This design was run with modified .lib files in place of the original ASAP7 PDK's. Gate delays, capacitances and power were changed (see the excerpt below), so these are not the results of the original ASAP7. The PDK's .lef, .gds and wire RC files are unchanged.

==> src/rtl/datapath_seq_if.sv <==
// Command/status bundle between the instruction controller (master) and datapath_seq (slave).
// mul_sel exists only when DATAPATH_SEQ_MUL_EN is defined.
interface datapath_seq_if #(
  parameter int WIDTH = 32,
  parameter int NREGS = 16
);
  localparam int AW = $clog2(NREGS);
  localparam int SW = $clog2(WIDTH);

  logic             start;
  logic             busy;
  logic             done;
  logic [AW-1:0]    ra_addr;
  logic [AW-1:0]    rb_addr;
  logic [AW-1:0]    w_addr;
  logic             sel_A;
  logic             sel_imm;
  logic [11:0]      imm;
  logic [1:0]       shift_op;
  logic [SW-1:0]    shift_amt;
  logic [2:0]       ALU_op;
  logic             set_flags;
  logic             wb_en;
  logic             wb_sel;
  logic [WIDTH-1:0] load_data;
  logic [WIDTH-1:0] datapath_out;
  logic [3:0]       status_out;
`ifdef DATAPATH_SEQ_MUL_EN
  logic             mul_sel;
`endif

  modport master (
    output start, ra_addr, rb_addr, w_addr, sel_A, sel_imm, imm, shift_op, shift_amt,
           ALU_op, set_flags, wb_en, wb_sel, load_data,
`ifdef DATAPATH_SEQ_MUL_EN
           mul_sel,
`endif
    input  busy, done, datapath_out, status_out
  );

  modport slave (
    input  start, ra_addr, rb_addr, w_addr, sel_A, sel_imm, imm, shift_op, shift_amt,
           ALU_op, set_flags, wb_en, wb_sel, load_data,
`ifdef DATAPATH_SEQ_MUL_EN
           mul_sel,
`endif
    output busy, done, datapath_out, status_out
  );
endinterface

==> src/rtl/datapath_seq.sv <==
// Self-sequenced datapath: regfile, barrel shifter, 8-op ALU, NZCV; one command runs READ->EXEC->WB.
// DATAPATH_SEQ_MUL_EN adds a 2-cycle multiply (EXEC2) selected by mul_sel with ALU_op=ADD.
module datapath_seq #(
  parameter int WIDTH = 32,
  parameter int NREGS = 16
) (
  input  logic          clk,
  input  logic          rst_n,
  datapath_seq_if.slave bus
);
  localparam int AW = $clog2(NREGS);
  localparam int SW = $clog2(WIDTH);
  localparam logic [2:0] OP_ADD = 3'b000, OP_SUB = 3'b001, OP_AND = 3'b010, OP_ORR = 3'b011,
                         OP_EOR = 3'b100, OP_MOV = 3'b101, OP_MVN = 3'b110, OP_CMP = 3'b111;

  typedef enum logic [2:0] {
    S_IDLE, S_READ, S_EXEC,
`ifdef DATAPATH_SEQ_MUL_EN
    S_EXEC2,
`endif
    S_WB
  } state_t;

  typedef struct packed {
    logic [AW-1:0] ra, rb, wa;
    logic          sel_a, sel_imm;
    logic [11:0]   imm;
    logic [1:0]    sh_op;
    logic [SW-1:0] sh_amt;
    logic [2:0]    op;
    logic          set_flags, wb_en, wb_sel;
`ifdef DATAPATH_SEQ_MUL_EN
    logic          mul_sel;
`endif
  } cmd_t;

  state_t           state_q, state_d;
  cmd_t             cmd_q, cmd_in;
  logic [WIDTH-1:0] rf_q [NREGS];
  logic [WIDTH-1:0] a_q, b_q, c_q;
  logic [3:0]       nzcv_q;

  logic [WIDTH:0]        lsl_w, lsr_w;
  logic signed [WIDTH:0] asr_w;
  logic [WIDTH-1:0]      ror_w, sh_out, val_a, val_b, opb, alu_res, prod;
  logic [SW-1:0]         rot;
  logic [WIDTH:0]        sum_w;
  logic                  sh_c, is_sub, ov, alu_c, alu_v, is_mul;

  always_comb begin
    cmd_in           = '0;
    cmd_in.ra        = bus.ra_addr;
    cmd_in.rb        = bus.rb_addr;
    cmd_in.wa        = bus.w_addr;
    cmd_in.sel_a     = bus.sel_A;
    cmd_in.sel_imm   = bus.sel_imm;
    cmd_in.imm       = bus.imm;
    cmd_in.sh_op     = bus.shift_op;
    cmd_in.sh_amt    = bus.shift_amt;
    cmd_in.op        = bus.ALU_op;
    cmd_in.set_flags = bus.set_flags;
    cmd_in.wb_en     = bus.wb_en;
    cmd_in.wb_sel    = bus.wb_sel;
`ifdef DATAPATH_SEQ_MUL_EN
    cmd_in.mul_sel   = bus.mul_sel;
`endif
  end

`ifdef DATAPATH_SEQ_MUL_EN
  assign is_mul = cmd_q.mul_sel && (cmd_q.op == OP_ADD);
`else
  assign is_mul = 1'b0;
`endif

  // One spare bit beside B catches the last bit shifted out, which is the shifter carry.
  always_comb begin
    lsl_w = {1'b0, b_q} << cmd_q.sh_amt;
    lsr_w = {b_q, 1'b0} >> cmd_q.sh_amt;
    asr_w = $signed({b_q, 1'b0}) >>> cmd_q.sh_amt;
    rot   = SW'(32'(cmd_q.sh_amt) % WIDTH);
    ror_w = (b_q >> rot) | (b_q << (WIDTH - int'(rot)));
    sh_out = b_q;
    sh_c   = nzcv_q[1];
    if (cmd_q.sh_amt != '0) begin
      unique case (cmd_q.sh_op)
        2'b00:   begin sh_out = lsl_w[WIDTH-1:0]; sh_c = lsl_w[WIDTH];   end
        2'b01:   begin sh_out = lsr_w[WIDTH:1];   sh_c = lsr_w[0];       end
        2'b10:   begin sh_out = asr_w[WIDTH:1];   sh_c = asr_w[0];       end
        default: begin sh_out = ror_w;            sh_c = ror_w[WIDTH-1]; end
      endcase
    end
  end

  always_comb begin
    val_a  = cmd_q.sel_a ? '0 : a_q;
    val_b  = cmd_q.sel_imm ? {{(WIDTH-12){1'b0}}, cmd_q.imm} : sh_out;
    is_sub = (cmd_q.op == OP_SUB) || (cmd_q.op == OP_CMP);
    opb    = is_sub ? ~val_b : val_b;
    sum_w  = {1'b0, val_a} + {1'b0, opb} + {{WIDTH{1'b0}}, is_sub};
    ov     = (val_a[WIDTH-1] == opb[WIDTH-1]) && (sum_w[WIDTH-1] != val_a[WIDTH-1]);
    prod   = a_q * val_b;
    alu_c  = cmd_q.sel_imm ? 1'b0 : sh_c;
    alu_v  = nzcv_q[0];
    unique case (cmd_q.op)
      OP_AND:  alu_res = val_a & val_b;
      OP_ORR:  alu_res = val_a | val_b;
      OP_EOR:  alu_res = val_a ^ val_b;
      OP_MOV:  alu_res = val_b;
      OP_MVN:  alu_res = ~val_b;
      default: begin alu_res = sum_w[WIDTH-1:0]; alu_c = sum_w[WIDTH]; alu_v = ov; end
    endcase
  end

  always_comb begin
    state_d = state_q;
    unique case (state_q)
      S_IDLE:  if (bus.start) state_d = S_READ;
      S_READ:  state_d = S_EXEC;
`ifdef DATAPATH_SEQ_MUL_EN
      S_EXEC:  state_d = is_mul ? S_EXEC2 : S_WB;
      S_EXEC2: state_d = S_WB;
`else
      S_EXEC:  state_d = S_WB;
`endif
      S_WB:    state_d = S_IDLE;
      default: state_d = S_IDLE;
    endcase
  end

  always_ff @(posedge clk or negedge rst_n) begin
    if (!rst_n) begin
      state_q <= S_IDLE;
      cmd_q   <= '0;
      a_q     <= '0;
      b_q     <= '0;
      c_q     <= '0;
      nzcv_q  <= '0;
      for (int i = 0; i < NREGS; i++) rf_q[i] <= '0;
    end else begin
      state_q <= state_d;
      unique case (state_q)
        S_IDLE: if (bus.start) cmd_q <= cmd_in;
        S_READ: begin
          a_q <= rf_q[cmd_q.ra];
          b_q <= rf_q[cmd_q.rb];
        end
        S_EXEC: if (!is_mul) begin
          if (cmd_q.op != OP_CMP) c_q <= alu_res;
          if (cmd_q.set_flags) nzcv_q <= {alu_res[WIDTH-1], alu_res == '0, alu_c, alu_v};
        end
`ifdef DATAPATH_SEQ_MUL_EN
        S_EXEC2: begin
          c_q <= prod;
          if (cmd_q.set_flags) nzcv_q[3:2] <= {prod[WIDTH-1], prod == '0};
        end
`endif
        S_WB: if (cmd_q.wb_en && cmd_q.op != OP_CMP)
          rf_q[cmd_q.wa] <= cmd_q.wb_sel ? bus.load_data : c_q;
        default: ;
      endcase
    end
  end

  assign bus.busy         = (state_q != S_IDLE);
  assign bus.done         = (state_q == S_WB);
  assign bus.datapath_out = c_q;
  assign bus.status_out   = nzcv_q;
endmodule

==> src/flat_wrapper.sv <==
// flat-port wrapper written by rule: the top's interface ports become plain ports
module datapath_seq_flat 
#(
  parameter int WIDTH = 32,
  parameter int NREGS = 16
)
  (clk, rst_n, bus_start, bus_ra_addr, bus_rb_addr, bus_w_addr, bus_sel_A, bus_sel_imm, bus_imm, bus_shift_op, bus_shift_amt, bus_ALU_op, bus_set_flags, bus_wb_en, bus_wb_sel, bus_load_data, bus_busy, bus_done, bus_datapath_out, bus_status_out);
  datapath_seq_if #(.WIDTH(WIDTH), .NREGS(NREGS)) bus_i ();
  input  logic clk;
  input  logic rst_n;
  input wire logic [$bits(bus_i.start)-1:0] bus_start;
  input wire logic [$bits(bus_i.ra_addr)-1:0] bus_ra_addr;
  input wire logic [$bits(bus_i.rb_addr)-1:0] bus_rb_addr;
  input wire logic [$bits(bus_i.w_addr)-1:0] bus_w_addr;
  input wire logic [$bits(bus_i.sel_A)-1:0] bus_sel_A;
  input wire logic [$bits(bus_i.sel_imm)-1:0] bus_sel_imm;
  input wire logic [$bits(bus_i.imm)-1:0] bus_imm;
  input wire logic [$bits(bus_i.shift_op)-1:0] bus_shift_op;
  input wire logic [$bits(bus_i.shift_amt)-1:0] bus_shift_amt;
  input wire logic [$bits(bus_i.ALU_op)-1:0] bus_ALU_op;
  input wire logic [$bits(bus_i.set_flags)-1:0] bus_set_flags;
  input wire logic [$bits(bus_i.wb_en)-1:0] bus_wb_en;
  input wire logic [$bits(bus_i.wb_sel)-1:0] bus_wb_sel;
  input wire logic [$bits(bus_i.load_data)-1:0] bus_load_data;
  output wire logic [$bits(bus_i.busy)-1:0] bus_busy;
  output wire logic [$bits(bus_i.done)-1:0] bus_done;
  output wire logic [$bits(bus_i.datapath_out)-1:0] bus_datapath_out;
  output wire logic [$bits(bus_i.status_out)-1:0] bus_status_out;
  assign bus_i.start = bus_start;
  assign bus_i.ra_addr = bus_ra_addr;
  assign bus_i.rb_addr = bus_rb_addr;
  assign bus_i.w_addr = bus_w_addr;
  assign bus_i.sel_A = bus_sel_A;
  assign bus_i.sel_imm = bus_sel_imm;
  assign bus_i.imm = bus_imm;
  assign bus_i.shift_op = bus_shift_op;
  assign bus_i.shift_amt = bus_shift_amt;
  assign bus_i.ALU_op = bus_ALU_op;
  assign bus_i.set_flags = bus_set_flags;
  assign bus_i.wb_en = bus_wb_en;
  assign bus_i.wb_sel = bus_wb_sel;
  assign bus_i.load_data = bus_load_data;
  assign bus_busy = bus_i.busy;
  assign bus_done = bus_i.done;
  assign bus_datapath_out = bus_i.datapath_out;
  assign bus_status_out = bus_i.status_out;
  datapath_seq #(.WIDTH(WIDTH), .NREGS(NREGS)) u_core (.clk(clk), .rst_n(rst_n), .bus(bus_i));
endmodule
==> config.mk <==
export PLATFORM = asap7
export DESIGN_NAME = datapath_seq_flat
export DESIGN_NICKNAME = d
export VERILOG_FILES = /design/src/rtl/datapath_seq_if.sv /design/src/rtl/datapath_seq.sv /design/src/flat_wrapper.sv
export SDC_FILE = /design/constraint.sdc
export NUM_CORES = 2
export LEC_CHECK = 0
export ABC_AREA = 1
export ABC_CLOCK_PERIOD_IN_PS = 400
export BC_NLDM_LIB_FILES = /design/modified/asap7sc7p5t_AO_RVT_FF_nldm_211120.lib /design/modified/asap7sc7p5t_INVBUF_RVT_FF_nldm_220122.lib /design/modified/asap7sc7p5t_OA_RVT_FF_nldm_211120.lib /design/modified/asap7sc7p5t_SIMPLE_RVT_FF_nldm_211120.lib /design/modified/asap7sc7p5t_SEQ_RVT_FF_nldm_220123.lib
export BUFFER_PORTS_ARGS = -buffer_cell BUFx4_ASAP7_75t_R
export CORE_UTILIZATION = 30
export CORNER = BC
export DETAILED_ROUTE_END_ITERATION = 8
export GPL_TIMING_DRIVEN = 0
export PLACE_DENSITY = 0.46
export SYNTH_ARGS = -nofsm -noshare
export SYNTH_HDL_FRONTEND = slang
export SYNTH_SLANG_ARGS = --single-unit
==> constraint.sdc <==
# times in ps, capacitances in fF
create_clock -name clk -period 400 [get_ports clk]
set_input_delay 40 -clock clk [delete_from_list [all_inputs] [get_ports clk]]
set_output_delay 40 -clock clk [all_outputs]
set_load 3 [all_outputs]
==> asap7_excerpts/config.mk <==
# From asap7/config.mk (excerpt)
# The design's config.mk overrides what is set with ?=.
export DONT_USE_CELLS          = *x1p*_ASAP7* *xp*_ASAP7*
export DONT_USE_CELLS          += SDF* ICG*
export IO_PLACER_H             ?= M4
export IO_PLACER_V             ?= M5
export MIN_ROUTING_LAYER       ?= M2
export MIN_CLK_ROUTING_LAYER   ?= M4
export MAX_ROUTING_LAYER       ?= M7
==> asap7_excerpts/tech.lef <==
# From asap7/lef/asap7_tech_1x_201209.lef (excerpt)
LAYER M2
  TYPE ROUTING ;
  DIRECTION HORIZONTAL ;
  WIDTH 0.018 ;
  PITCH 0.045 0.036 ;
END M2
LAYER M3
  TYPE ROUTING ;
  DIRECTION VERTICAL ;
  PITCH 0.036 ;
  WIDTH 0.018 ;
END M3
LAYER M4
  TYPE ROUTING ;
  DIRECTION HORIZONTAL ;
  PITCH 0.048 ;
  WIDTH 0.024 ;
END M4
LAYER M5
  TYPE ROUTING ;
  DIRECTION VERTICAL ;
  PITCH 0.048 ;
  WIDTH 0.024 ;
END M5
LAYER M6
  TYPE ROUTING ;
  DIRECTION HORIZONTAL ;
  PITCH 0.064 ;
  WIDTH 0.032 ;
END M6
LAYER M7
  TYPE ROUTING ;
  DIRECTION VERTICAL ;
  PITCH 0.064 ;
  WIDTH 0.032 ;
  TYPE ROUTING ;
  DIRECTION VERTICAL ;
END M7
# From asap7/lef/asap7sc7p5t_28_R_1x_220121a.lef (excerpt)
SITE asap7sc7p5t
  CLASS CORE ;
  SIZE 0.054 BY 0.270 ;
END asap7sc7p5t
==> asap7_excerpts/setRC.tcl <==
# From asap7/setRC.tcl (excerpt)
# kohm/um and fF/um, for estimates until the routed wires are extracted.
set_layer_rc -layer M2 -resistance 4.62311E-02 -capacitance 1.84542E-01
set_layer_rc -layer M3 -resistance 3.63251E-02 -capacitance 1.53955E-01
set_layer_rc -layer M4 -resistance 2.03083E-02 -capacitance 1.89434E-01
set_layer_rc -layer M5 -resistance 1.93005E-02 -capacitance 1.71593E-01
set_layer_rc -layer M6 -resistance 1.18619E-02 -capacitance 1.76146E-01
set_layer_rc -layer M7 -resistance 1.25311E-02 -capacitance 1.47030E-01
set_wire_rc -signal -resistance 3.23151E-02 -capacitance 1.73323E-01
set_wire_rc -clock -resistance 5.13971E-02 -capacitance 1.44549E-01
==> asap7_excerpts/modified/cells.lib <==
/* modified .lib: these are not the original PDK's values */
/* An excerpt, not the whole library; the values are the modified ones that the flow read. Cells:
   for some kinds of gate, the type with the most instances after synthesis. It also covers part of
   the worst setup path after layout. Delay tables are given for some arcs of that path, cut to the
   rows and columns near its slews and loads. Where several tables fit an arc's edges, the slowest
   sets its delay; tables that set no delay on this path are left out. The other tables are samples,
   cut to their first index points. Units and nominal conditions, the same in each file, are given
   once. Other cells, attributes and tables are omitted. */
/* /design/modified/asap7sc7p5t_AO_RVT_FF_nldm_211120.lib (modified) */
library (asap7sc7p5t_AO_RVT_FF_nldm_211120) {
  delay_model : table_lookup;
  capacitive_load_unit (1,ff);
  leakage_power_unit : "1pW";
  time_unit : "1ps";
  voltage_unit : "1V";
  nom_voltage : 0.77;
  lu_table_template (delay_template_7x7_x1) {
    variable_1 : input_net_transition;
    variable_2 : total_output_net_capacitance;
  }
  power_lut_template (power_template_7x7_x1) {
    variable_1 : input_transition_time;
    variable_2 : total_output_net_capacitance;
  }
  cell (AO21x1_ASAP7_75t_R) {
    area : 0.08748;
    leakage_power () {
      value : 47.5688;
    }
    pin (Y) {
      direction : output;
      function : "(A1 * A2) + (B)";
      internal_power () {
        related_pin : "B";
        when : "(!A1 * !A2)";
        rise_power (power_template_7x7_x1) {
          index_1 ("5, 10");
          index_2 ("0.72, 1.44");
          values ( \
            "0.0697553, 0.0730369", \
            "0.0664059, 0.0691062" \
          );
        }
      }
    }
    pin (A1) {
      direction : input;
      capacitance : 0.508407;
    }
    pin (A2) {
      direction : input;
      capacitance : 0.520022;
    }
    pin (B) {
      direction : input;
      capacitance : 0.52026;
    }
  }
  cell (AOI21x1_ASAP7_75t_R) {
    area : 0.11664;
    pin (Y) {
      direction : output;
      function : "(!A1 * !B) + (!A2 * !B)";
      timing () {
        related_pin : "A1";
        timing_sense : negative_unate;
        timing_type : combinational;
        cell_fall (delay_template_7x7_x1) {
          index_1 ("10, 20, 40");
          index_2 ("1.44, 2.88");
          values ( \
            "8.87871, 11.6886", \
            "11.2101, 14.5351", \
            "14.1459, 18.5424" \
          );
        }
      }
    }
    pin (A1) {
      direction : input;
      capacitance : 1.01663;
    }
    pin (A2) {
      direction : input;
      capacitance : 0.893611;
    }
    pin (B) {
      direction : input;
      capacitance : 1.01813;
    }
  }
}
/* /design/modified/asap7sc7p5t_INVBUF_RVT_FF_nldm_220122.lib (modified) */
library (asap7sc7p5t_INVBUF_RVT_FF_nldm_211120) {
  lu_table_template (delay_template_7x7_x1) {
    variable_1 : input_net_transition;
    variable_2 : total_output_net_capacitance;
  }
  cell (BUFx2_ASAP7_75t_R) {
    area : 0.0729;
    leakage_power () {
      value : 103.505;
    }
    pin (Y) {
      direction : output;
      function : "A";
    }
    pin (A) {
      direction : input;
      capacitance : 0.536649;
    }
  }
  cell (BUFx3_ASAP7_75t_R) {
    area : 0.08748;
    pin (Y) {
      direction : output;
      function : "A";
      timing () {
        related_pin : "A";
        timing_sense : positive_unate;
        timing_type : combinational;
        cell_rise (delay_template_7x7_x1) {
          index_1 ("20, 40, 80");
          index_2 ("5.76, 11.52, 23.04");
          values ( \
            "16.1116, 20.2702, 28.3973", \
            "19.0078, 23.2394, 31.3304", \
            "22.8064, 27.0541, 35.1937" \
          );
        }
      }
    }
    pin (A) {
      direction : input;
      capacitance : 0.644967;
    }
  }
  cell (INVx1_ASAP7_75t_R) {
    area : 0.04374;
    leakage_power () {
      value : 21.8529;
    }
    pin (Y) {
      direction : output;
      function : "!A";
      timing () {
        related_pin : "A";
        timing_sense : negative_unate;
        timing_type : combinational;
        cell_rise (delay_template_7x7_x1) {
          index_1 ("20, 40, 80");
          index_2 ("0.72, 1.44");
          values ( \
            "7.03594, 9.35923", \
            "9.38191, 12.4628", \
            "12.61, 16.8401" \
          );
        }
      }
    }
    pin (A) {
      direction : input;
      capacitance : 0.526461;
    }
  }
}
/* /design/modified/asap7sc7p5t_OA_RVT_FF_nldm_211120.lib (modified) */
library (asap7sc7p5t_OA_RVT_FF_nldm_211120) {
  lu_table_template (delay_template_7x7_x1) {
    variable_1 : input_net_transition;
    variable_2 : total_output_net_capacitance;
  }
  power_lut_template (power_template_7x7_x1) {
    variable_1 : input_transition_time;
    variable_2 : total_output_net_capacitance;
  }
  cell (OA21x2_ASAP7_75t_R) {
    area : 0.10206;
    pin (Y) {
      direction : output;
      function : "(A1 * B) + (A2 * B)";
      timing () {
        related_pin : "A1";
        timing_sense : positive_unate;
        timing_type : combinational;
        cell_fall (delay_template_7x7_x1) {
          index_1 ("5, 10");
          index_2 ("1.44, 2.88");
          values ( \
            "12.2319, 14.0216", \
            "13, 14.786" \
          );
        }
      }
    }
    pin (A1) {
      direction : input;
      capacitance : 0.550338;
    }
    pin (A2) {
      direction : input;
      capacitance : 0.577156;
    }
    pin (B) {
      direction : input;
      capacitance : 0.566326;
    }
  }
  cell (OAI21x1_ASAP7_75t_R) {
    area : 0.11664;
    leakage_power () {
      value : 81.5014;
    }
    pin (Y) {
      direction : output;
      function : "(!A1 * !A2) + (!B)";
      internal_power () {
        related_pin : "B";
        when : "(!A1 * A2)";
        rise_power (power_template_7x7_x1) {
          index_1 ("5, 10, 20");
          index_2 ("0.72, 1.44, 2.88");
          values ( \
            "0.273482, 0.27877, 0.286125", \
            "0.267146, 0.270337, 0.27708", \
            "0.267222, 0.269644, 0.272167" \
          );
        }
      }
    }
    pin (A1) {
      direction : input;
      capacitance : 1.1029;
    }
    pin (A2) {
      direction : input;
      capacitance : 0.960239;
    }
    pin (B) {
      direction : input;
      capacitance : 1.22721;
    }
  }
}
/* /design/modified/asap7sc7p5t_SIMPLE_RVT_FF_nldm_211120.lib (modified) */
library (asap7sc7p5t_SIMPLE_RVT_FF_nldm_250407) {
  lu_table_template (delay_template_7x7) {
    variable_1 : input_net_transition;
    variable_2 : total_output_net_capacitance;
  }
  cell (AND2x2_ASAP7_75t_R) {
    area : 0.08748;
    cell_leakage_power : 63.9726;
    leakage_power () {
      value : 63.9726;
    }
    pin (Y) {
      direction : output;
      function : "(A * B)";
    }
    pin (A) {
      direction : input;
      capacitance : 0.537251;
    }
    pin (B) {
      direction : input;
      capacitance : 0.54816;
    }
  }
  cell (AND2x4_ASAP7_75t_R) {
    area : 0.1458;
    pin (Y) {
      direction : output;
      function : "(A * B)";
      timing () {
        related_pin : "B";
        timing_sense : positive_unate;
        timing_type : combinational;
        cell_fall (delay_template_7x7) {
          index_1 ("5, 10, 20");
          index_2 ("2.88, 5.76");
          values ( \
            "11.6664, 13.5986", \
            "13.1014, 15.0304", \
            "15.8212, 17.7499" \
          );
        }
      }
    }
    pin (A) {
      direction : input;
      capacitance : 1.07188;
    }
    pin (B) {
      direction : input;
      capacitance : 1.03293;
    }
  }
  cell (FAx1_ASAP7_75t_R) {
    area : 0.20412;
    cell_leakage_power : 97.4381;
    leakage_power () {
      value : 97.4381;
    }
    pin (CON) {
      direction : output;
      function : "(!A * !B) + (!A * !CI) + (!B * !CI)";
      timing () {
        related_pin : "B";
        timing_sense : negative_unate;
        timing_type : combinational;
        when : "(!A * CI)";
        cell_rise (delay_template_7x7) {
          index_1 ("5, 10");
          index_2 ("1.44, 2.88, 5.76");
          values ( \
            "16.3718, 22.8786, 35.6876", \
            "17.5804, 24.1366, 37.0043" \
          );
        }
      }
    }
    pin (SN) {
      direction : output;
      function : "(A * B * !CI) + (A * !B * CI) + (!A * B * CI) + (!A * !B * !CI)";
    }
    pin (A) {
      direction : input;
      capacitance : 2.12501;
    }
    pin (B) {
      direction : input;
      capacitance : 2.33166;
    }
    pin (CI) {
      direction : input;
      capacitance : 1.71734;
    }
  }
  cell (NAND2x1_ASAP7_75t_R) {
    area : 0.08748;
    cell_leakage_power : 43.8137;
    leakage_power () {
      value : 43.8137;
    }
    pin (Y) {
      direction : output;
      function : "(!A) + (!B)";
      timing () {
        related_pin : "A";
        timing_sense : negative_unate;
        timing_type : combinational;
        cell_rise (delay_template_7x7) {
          index_1 ("5, 10, 20");
          index_2 ("0.72, 1.44");
          values ( \
            "6.7468, 8.48876", \
            "8.17276, 9.92513", \
            "10.696, 12.7811" \
          );
        }
      }
    }
    pin (A) {
      direction : input;
      capacitance : 0.895553;
    }
    pin (B) {
      direction : input;
      capacitance : 0.896856;
    }
  }
  cell (NOR2x1_ASAP7_75t_R) {
    area : 0.08748;
    cell_leakage_power : 26.6063;
    leakage_power () {
      value : 26.6063;
    }
    pin (Y) {
      direction : output;
      function : "(!A * !B)";
      timing () {
        related_pin : "A";
        timing_sense : negative_unate;
        timing_type : combinational;
        cell_rise (delay_template_7x7) {
          index_1 ("10, 20, 40");
          index_2 ("0.72, 1.44, 2.88");
          values ( \
            "7.12574, 8.86125, 12.1671", \
            "8.52362, 10.5928, 14.2662", \
            "10.4022, 12.9482, 17.343" \
          );
        }
      }
    }
    pin (A) {
      direction : input;
      capacitance : 0.99139;
    }
    pin (B) {
      direction : input;
      capacitance : 1.00481;
    }
  }
  cell (OR2x2_ASAP7_75t_R) {
    area : 0.08748;
    cell_leakage_power : 64.0794;
    leakage_power () {
      value : 64.0794;
    }
    pin (Y) {
      direction : output;
      function : "(A) + (B)";
    }
    pin (A) {
      direction : input;
      capacitance : 0.574119;
    }
    pin (B) {
      direction : input;
      capacitance : 0.572042;
    }
  }
  cell (OR3x1_ASAP7_75t_R) {
    area : 0.08748;
    pin (Y) {
      direction : output;
      function : "(A) + (B) + (C)";
      timing () {
        related_pin : "C";
        timing_sense : positive_unate;
        timing_type : combinational;
        cell_fall (delay_template_7x7) {
          index_1 ("5, 10, 20");
          index_2 ("0.72, 1.44, 2.88, 5.76");
          values ( \
            "12.0463, 13.6123, 16.2104, 20.7129", \
            "12.5858, 14.1511, 16.7486, 21.2544", \
            "13.6245, 15.1826, 17.7813, 22.291" \
          );
        }
      }
    }
    pin (A) {
      direction : input;
      capacitance : 0.653695;
    }
    pin (B) {
      direction : input;
      capacitance : 0.613187;
    }
    pin (C) {
      direction : input;
      capacitance : 0.646268;
    }
  }
  cell (TIEHIx1_ASAP7_75t_R) {
    area : 0.04374;
    cell_leakage_power : 0.752416;
    leakage_power () {
      value : 0.752416;
    }
    pin (H) {
      direction : output;
      function : "1";
    }
  }
  cell (XOR2x2_ASAP7_75t_R) {
    area : 0.16038;
    cell_leakage_power : 129.33;
    leakage_power () {
      value : 129.33;
    }
    pin (Y) {
      direction : output;
      function : "(A * !B) + (!A * B)";
      timing () {
        related_pin : "A";
        timing_sense : non_unate;
        timing_type : combinational;
        cell_rise (delay_template_7x7) {
          index_1 ("5, 10");
          index_2 ("1.44, 2.88");
          values ( \
            "21.3585, 23.7489", \
            "22.7152, 25.1094" \
          );
        }
      }
    }
    pin (A) {
      direction : input;
      capacitance : 0.826536;
    }
    pin (B) {
      direction : input;
      capacitance : 0.897844;
    }
  }
}
/* /design/modified/asap7sc7p5t_SEQ_RVT_FF_nldm_220123.lib (modified) */
library (asap7sc7p5t_SEQ_RVT_FF_nldm_220123) {
  lu_table_template (delay_template_7x7) {
    variable_1 : input_net_transition;
    variable_2 : total_output_net_capacitance;
  }
  power_lut_template (passive_power_template_7x1) {
    variable_1 : input_transition_time;
  }
  cell (DFFASRHQNx1_ASAP7_75t_R) {
    area : 0.37908;
    leakage_power () {
      value : 156.35;
    }
    pin (QN) {
      direction : output;
      function : "IQN";
      timing () {
        related_pin : "CLK";
        timing_sense : non_unate;
        timing_type : rising_edge;
        cell_fall (delay_template_7x7) {
          index_1 ("5, 10, 20, 40");
          index_2 ("0.72, 1.44");
          values ( \
            "32.8702, 36.3966", \
            "34.2491, 37.7801", \
            "36.7711, 40.2965", \
            "40.5062, 44.0286" \
          );
        }
      }
    }
    pin (CLK) {
      direction : input;
      capacitance : 0.417616;
      internal_power () {
        when : "(!D * !RESETN * !SETN * !QN)";
        rise_power (passive_power_template_7x1) {
          index_1 ("5, 10, 20");
          values ( \
            "0.297705, 0.293397, 0.289225" \
          );
        }
      }
    }
    pin (D) {
      direction : input;
      capacitance : 0.517446;
    }
    pin (RESETN) {
      direction : input;
      capacitance : 0.666414;
    }
    pin (SETN) {
      direction : input;
      capacitance : 0.966502;
    }
    ff (IQN,IQNN) {
      clear : "!SETN";
      clocked_on : "CLK";
      next_state : "!D";
      preset : "!RESETN";
    }
  }
}
# results with the modified .lib
# Use of the excerpt's cells after synthesis
# synth_cells_by_type
lib_cell	count	area_um2
AO21x1	1083	94.741
INVx1	947	41.422
NAND2x1	829	72.521
OAI21x1	791	92.262
DFFASRHQNx1	653	247.539
NOR2x1	497	43.478
AND2x2	460	40.241
BUFx2	448	32.659
OA21x2	446	45.519
AOI21x1	289	33.709
OR2x2	58	5.074
BUFx3	23	2.012
XOR2x2	11	1.764
OR3x1	11	0.962
FAx1	1	0.204
TIEHIx1	1	0.044
other types (23)	444	50.418
total	6992	804.568

# Cell delays on the worst setup path of the routed design
# Extracted parasitics: loads include the wires, and delays are computed at the effective capacitance, not at the whole load.
# layout_path_start
path_kind	flip-flop to flip-flop
launch_clk_at_ps	57.2
# layout_arcs
lib_cell	arc	edges	input_wire_delay_ps	input_transition_ps	output_load_fF	arc_delay_ps	out_arrival_ps
DFFASRHQNx1	CLK -> QN	rise -> fall	0.0	10.2	0.84	34.9	92.0
BUFx3	A -> Y	fall -> fall	0.1	13.4	7.47	15.4	107.5
INVx3	A -> Y	fall -> rise	1.2	14.1	14.80	13.0	121.7
BUFx3	A -> Y	rise -> rise	7.2	35.3	15.72	24.6	153.4
BUFx3	A -> Y	rise -> rise	1.4	29.5	15.69	22.8	177.7
AOI21x1	B -> Y	rise -> fall	4.7	32.5	2.67	14.8	197.2
OAI21x1	A1 -> Y	fall -> rise	0.3	18.8	1.28	9.4	206.9
OAI21x1	B -> Y	rise -> fall	0.0	11.3	4.49	10.9	217.9
NOR2x1	A -> Y	fall -> rise	1.5	19.2	1.28	10.0	229.4
OAI21x1	A2 -> Y	rise -> fall	0.1	11.2	5.67	11.6	241.1
INVx1	A -> Y	fall -> rise	2.1	24.2	1.03	8.6	251.7
OAI21x1	A2 -> Y	rise -> fall	0.1	10.2	2.39	7.5	259.3
AND2x4	B -> Y	fall -> fall	0.2	14.9	2.39	14.1	273.6
FAx1	B -> CON	fall -> rise	0.1	5.8	2.32	20.5	294.2
OAI21x1	B -> Y	rise -> fall	0.2	37.5	4.17	15.5	309.9
OAI21x1	A1 -> Y	fall -> rise	1.1	22.0	2.10	11.7	322.7
AOI21x1	A1 -> Y	rise -> fall	0.2	14.9	2.42	12.0	334.9
OAI21x1	A1 -> Y	fall -> rise	0.5	16.3	4.84	15.3	350.6
INVx1	A -> Y	rise -> fall	1.1	25.6	0.71	6.4	358.1
OA21x2	A1 -> Y	fall -> fall	0.1	7.6	1.32	12.4	370.6
XOR2x2	A -> Y	fall -> rise	0.2	5.7	1.13	21.0	391.8
OAI21x1	A2 -> Y	rise -> fall	0.1	7.4	3.00	7.9	399.8
OR3x1	A -> Y	fall -> fall	0.6	14.9	0.72	12.6	413.0
OR3x1	C -> Y	fall -> fall	0.1	5.2	2.67	15.4	428.5
OAI21x1	A2 -> Y	fall -> rise	0.9	12.0	0.62	6.4	435.8
# layout_capture
arrival_ps	435.8
t_required_ps	442.3
path_slack_ps	6.5

# results with the modified .lib
==> impl_results.html <==
<table>
<tr><th>Metric</th><th>Value</th></tr>
<tr><th colspan="2">Outcome</th></tr>
<tr><td>Outcome</td><td>complete, but fails checks</td></tr>
<tr><td>Violated checks</td><td>max-slew violations</td></tr>
<tr><th colspan="2">Synth</th></tr>
<tr><td>Synthesized netlist cell count</td><td>6992</td></tr>
<tr><td>FF+latch count, synth</td><td>653</td></tr>
<tr><td>Cell types occupying the most area after synthesis</td><td>DFFASRHQNx1 (31%), AO21x1 (12%), OAI21x1 (11%), NAND2x1 (9.0%), OA21x2 (5.7%)</td></tr>
<tr><td>Share of the synthesized area in the top cell type</td><td>30.77%</td></tr>
<tr><td>Most used DFF post-synth</td><td>DFFASRHQNx1</td></tr>
<tr><td>Synthesized area per cell</td><td>roughly 0.12 µm²</td></tr>
<tr><td>Library cells used by synthesis</td><td>39</td></tr>
<tr><td>Count of synthesis-stage warnings from yosys</td><td>1</td></tr>
<tr><td>Fraction of synthesis flops using an asynchronous set or reset pin</td><td>100.0%</td></tr>
<tr><td>Share of the yosys chip area belonging to registers</td><td>30.77%</td></tr>
<tr><td>Post-synth top area cell</td><td>DFFASRHQNx1</td></tr>
<tr><td>Cell area after synthesis</td><td>between 800 and 900 µm²</td></tr>
<tr><th colspan="2">Layout</th></tr>
<tr><td>Share of cells above drive strength 1</td><td>25.25%</td></tr>
<tr><td>Number of diodes</td><td>0</td></tr>
<tr><td>Footprint of the multi-input gates</td><td>479.6 µm²</td></tr>
<tr><td>Area occupied by registers</td><td>247.5 µm²</td></tr>
<tr><td>Most frequent cells in the layout</td><td>AO21x1 (1082), INVx1 (947), NAND2x1 (805)</td></tr>
<tr><td>Layout Cell Area excl Fill</td><td>~900 µm²</td></tr>
<tr><td>Area added between synthesis and finish</td><td>12.20%</td></tr>
<tr><td>Most common library cell in the layout ignoring fill and taps</td><td>AO21x1</td></tr>
<tr><td>Net total in the final layout</td><td>8012</td></tr>
<tr><td>Fillcell total</td><td>13650</td></tr>
<tr><th colspan="2">Timing</th></tr>
<tr><td>Setup clock skew after layout</td><td>12.44 ps</td></tr>
<tr><td>Hold Vio Cnt, Final</td><td>0</td></tr>
<tr><td>Pin slew with the least headroom to its limit</td><td>approximately 330 ps</td></tr>
<tr><td>Max Clk Rate</td><td>roughly 2500 MHz</td></tr>
<tr><td>Final cycle utilization of the critical path</td><td>a little over nine tenths</td></tr>
<tr><td>Final setup margin</td><td>6.490 ps</td></tr>
<tr><td>Slew margin rel.</td><td>-2.677%</td></tr>
<tr><td>Final min period</td><td>approximately 390 ps</td></tr>
<tr><td>Setup Viol. Count Final</td><td>0</td></tr>
<tr><td>Final Max Slew Viols</td><td>18</td></tr>
<tr><th colspan="2">CTS</th></tr>
<tr><td>Deepest clock path buffer count</td><td>3</td></tr>
<tr><td>Number of buffers created by CTS</td><td>approximately 40</td></tr>
<tr><td>H-tree lvl count</td><td>2</td></tr>
<tr><td>CTS tree</td><td>done</td></tr>
<tr><td>Clk pin slew, worst setup/hold paths</td><td>~10 ps</td></tr>
<tr><td>Cell chosen for the clock root</td><td>BUFx16f</td></tr>
<tr><td>Clock insertion delay at the later pin of the skew report</td><td>63 ps</td></tr>
<tr><td>Number of sinks handled by clock tree synthesis</td><td>653</td></tr>
<tr><th colspan="2">Global route</th></tr>
<tr><td>Total routing usage reported by global routing</td><td>13.78%</td></tr>
<tr><td>Number of global-route vias before repair</td><td>58000</td></tr>
<tr><td>Pin count of the biggest net entering global routing</td><td>170</td></tr>
<tr><td>Global-route wire length before repair</td><td>45650 µm</td></tr>
<tr><td>GRT Residual Overflow</td><td>0</td></tr>
<tr><th colspan="2">Die</th></tr>
<tr><td>Standard cell core area</td><td>between 2000 and 3000 µm²</td></tr>
<tr><td>Ports placed on the boundary</td><td>between 100 and 150</td></tr>
<tr><td>Die W</td><td>53.79 µm</td></tr>
<tr><td>Die Area</td><td>2893 µm²</td></tr>
<tr><td>Site row count</td><td>191</td></tr>
<tr><td>Initial core utilization</td><td>a little under a third</td></tr>
<tr><td>Die Span Y</td><td>53.79 µm</td></tr>
<tr><th colspan="2">Critical path</th></tr>
<tr><td>Startpoint type of the worst setup path</td><td>flop</td></tr>
<tr><td>Arr. time, crit path</td><td>436 ps</td></tr>
<tr><td>Biggest fanout along the worst timing path</td><td>10</td></tr>
<tr><td>Kind of critical path</td><td>flop to flop</td></tr>
<tr><td>CP endpoint kind</td><td>flop</td></tr>
<tr><td>Data required, critical path</td><td>442 ps</td></tr>
<tr><th colspan="2">Power and ir drop</th></tr>
<tr><td>Cell Pwr Density</td><td>between 20000 and 25000 nW/µm²</td></tr>
<tr><td>Pint</td><td>0.008908 W</td></tr>
<tr><td>Share of total power in sequential cells</td><td>15.6%</td></tr>
<tr><td>Net switching power</td><td>0.01310 W</td></tr>
<tr><td>Net switching share of the total power</td><td>59.52%</td></tr>
<tr><td>Comb pwr share</td><td>74.1%</td></tr>
<tr><td>Clock group share of total power</td><td>10.3%</td></tr>
<tr><td>Peak supply drop</td><td>~6400 µV</td></tr>
<tr><td>Standby leakage power</td><td>slightly below 400 nW</td></tr>
<tr><th colspan="2">Placement</th></tr>
<tr><td>Total cell area at the placement stage</td><td>863.3 µm²</td></tr>
<tr><td>Worst slack at placement</td><td>-10.67 ps</td></tr>
<tr><td>Post-DP HPWL</td><td>26830 µm</td></tr>
<tr><td>Last weighted congestion value of the routability-driven placer</td><td>0.6473</td></tr>
<tr><td>Total of buffers placed on input and output ports</td><td>111</td></tr>
<tr><th colspan="2">Detailed routing</th></tr>
<tr><td>Via count</td><td>slightly above 70000</td></tr>
<tr><td>Final ANT Viol Nets</td><td>0</td></tr>
<tr><td>WL M3</td><td>16710 µm</td></tr>
<tr><td># DRC</td><td>0</td></tr>
<tr><td>WL final</td><td>34740 µm</td></tr>
<tr><td>WL/cell</td><td>roughly 4 µm</td></tr>
<tr><td>First drt pass iteration count</td><td>6</td></tr>
<tr><td>Total M4 wirelength after detailed routing</td><td>about 3700 µm</td></tr>
<tr><td>First-iteration detailed-routing DRC count</td><td>between 1000 and 1500</td></tr>
<tr><td>Wire length on M2</td><td>12860 µm</td></tr>
<tr><td>Top routing layer in use</td><td>M6</td></tr>
<tr><td>Vias per inst</td><td>~8.4</td></tr>
<tr><th colspan="2">Flow run</th></tr>
<tr><td>Max Cap Violations</td><td>0</td></tr>
<tr><th colspan="2">Min path</th></tr>
<tr><td>Min-Delay Path Class</td><td>input pin to async pin</td></tr>
</table>
worst max-delay path, cell delays in order (launching register included):
cell,delay [ps]
DFFASRHQNx1,35
BUFx3,15
INVx3,13
BUFx3,25
BUFx3,23
AOI21x1,15
OAI21x1,9
OAI21x1,11
NOR2x1,10
OAI21x1,12
INVx1,9
OAI21x1,8
AND2x4,14
FAx1,20
OAI21x1,16
OAI21x1,12
AOI21x1,12
OAI21x1,15
INVx1,6
OA21x2,12
XOR2x2,21
OAI21x1,8
OR3x1,13
OR3x1,15
OAI21x1,6
through the flow:
step	power [W]	util, %	hold slack (ps)	setup TNS, ps	instances
final	0.02201	33.84	14.30	0	8538
after global routing	0.02260	33.84	7.652	-1.752	8538
after CTS	0.02124	33.34	0.006259	0	8455
after detailed placement	0.01893	32.36	40.14	-15.76	8335
after global placement	0.01889	32.28	40.00	-74382	8330
after floorplan	0.01506	-	24.79	0	7644
power groups by stage:
stage	combinational, W	clock, W	sequential, W
floorplan	0.0118	0	0.00330
CTS	0.0155	0.00228	0.00341
finish	0.0163	0.00226	0.00343
global placement	0.0154	0	0.00347
detailed placement	0.0155	0	0.00344
global route	0.0168	0.00236	0.00347
per-layer routing:
layer  track usage (%)  up-vias
M1                   -    24080
M2               31.17    41440
M3               28.13     5338
M4               4.407      568
M5               3.538       22
M6                   0        0
M7                   0        -
sequential cells by signal (all words and copies together) (netlist names):
name / flops
u_core.a_q: 32
u_core.cmd_q: 39
u_core.state_q: 2
u_core.bus.datapath_out: 32
u_core.bus.status_out: 4
u_core.rf_q: 512
u_core.b_q: 32
synth_stat cells, types with 3 or more instances:
cell and n:
AO221x1 3, AOI211x1 5, AO21x1 1083, INVx4 3, NAND3x1 22, BUFx6f 10
OAI22x1 8, XOR2x2 11, NOR2x2 8, NAND2x2 14, OR2x2 58, OA21x2 446
DFFASRHQNx1 653, BUFx4 6, BUFx5 6, INVx2 10, BUFx3 23, OA211x2 121
BUFx4f 7, AOI21x1 289, AO32x1 82, OAI21x1 791, BUFx2 448, OR4x1 10
AND3x1 118, NOR2x1 497, NAND2x1 829, INVx1 947, XNOR2x2 3, NOR3x1 3
OR3x1 11, AND2x2 460
cells by family after synthesis:
group / count (synthesis) / share of synthesized area [%]
AO/OA/AOI/OAI: 2829 / 36.36
other: 1 / 0.005436
buffers and inverters: 1461 / 10.02
XOR/XNOR: 15 / 0.3008
adder cells (fa/ha/maj): 1 / 0.02537
flip-flops: 653 / 30.77
AND/OR/NAND/NOR: 2032 / 22.53
cell type report:
class | instances | share of cell area [%]
clock inverters | 17 | 0.2891
flip-flops and latches | 653 | 27.42
well taps | 575 | 1.857
tie cells | 653 | 3.164
clock buffers | 52 | 2.184
inverters | 961 | 4.705
plain buffers | 500 | 4.380
multi-input cells | 4877 | 53.13
repair buffers | 250 | 2.870
path summary, 6_finish.rpt:
path | cells after the start | start | endpoint | slack [ps]
setup / recovery | 24 | u_core.cmd_q[8] | u_core.bus.status_out[2] | 6
hold / removal | 3 | rst_n | u_core.bus.status_out[2] | 14
setup reg to reg | 24 | u_core.cmd_q[8] | u_core.bus.status_out[2] | 6
hold reg to reg | 2 | u_core.rf_q[92] | u_core.rf_q[92] | 41
max in group asynchronous | 9 | rst_n | u_core.rf_q[214] | 71
min in group clk | 4 | bus_imm[7] | u_core.cmd_q[20] | 14
what timing repair did:
| action | CTS | global route |
|---|---|---|
| pin swaps | 3 | 68 |
| setup buffers | 2 | 78 |
| endpoints found under the setup margin | 3 | 3 |
| resized for setup | 2 | 101 |
| hold buffers | 49 | 0 |
| gates cloned | 0 | 1 |
| endpoints found under the hold margin | 95 | 0 |
Note: power is estimated with default switching activity, not from simulation.
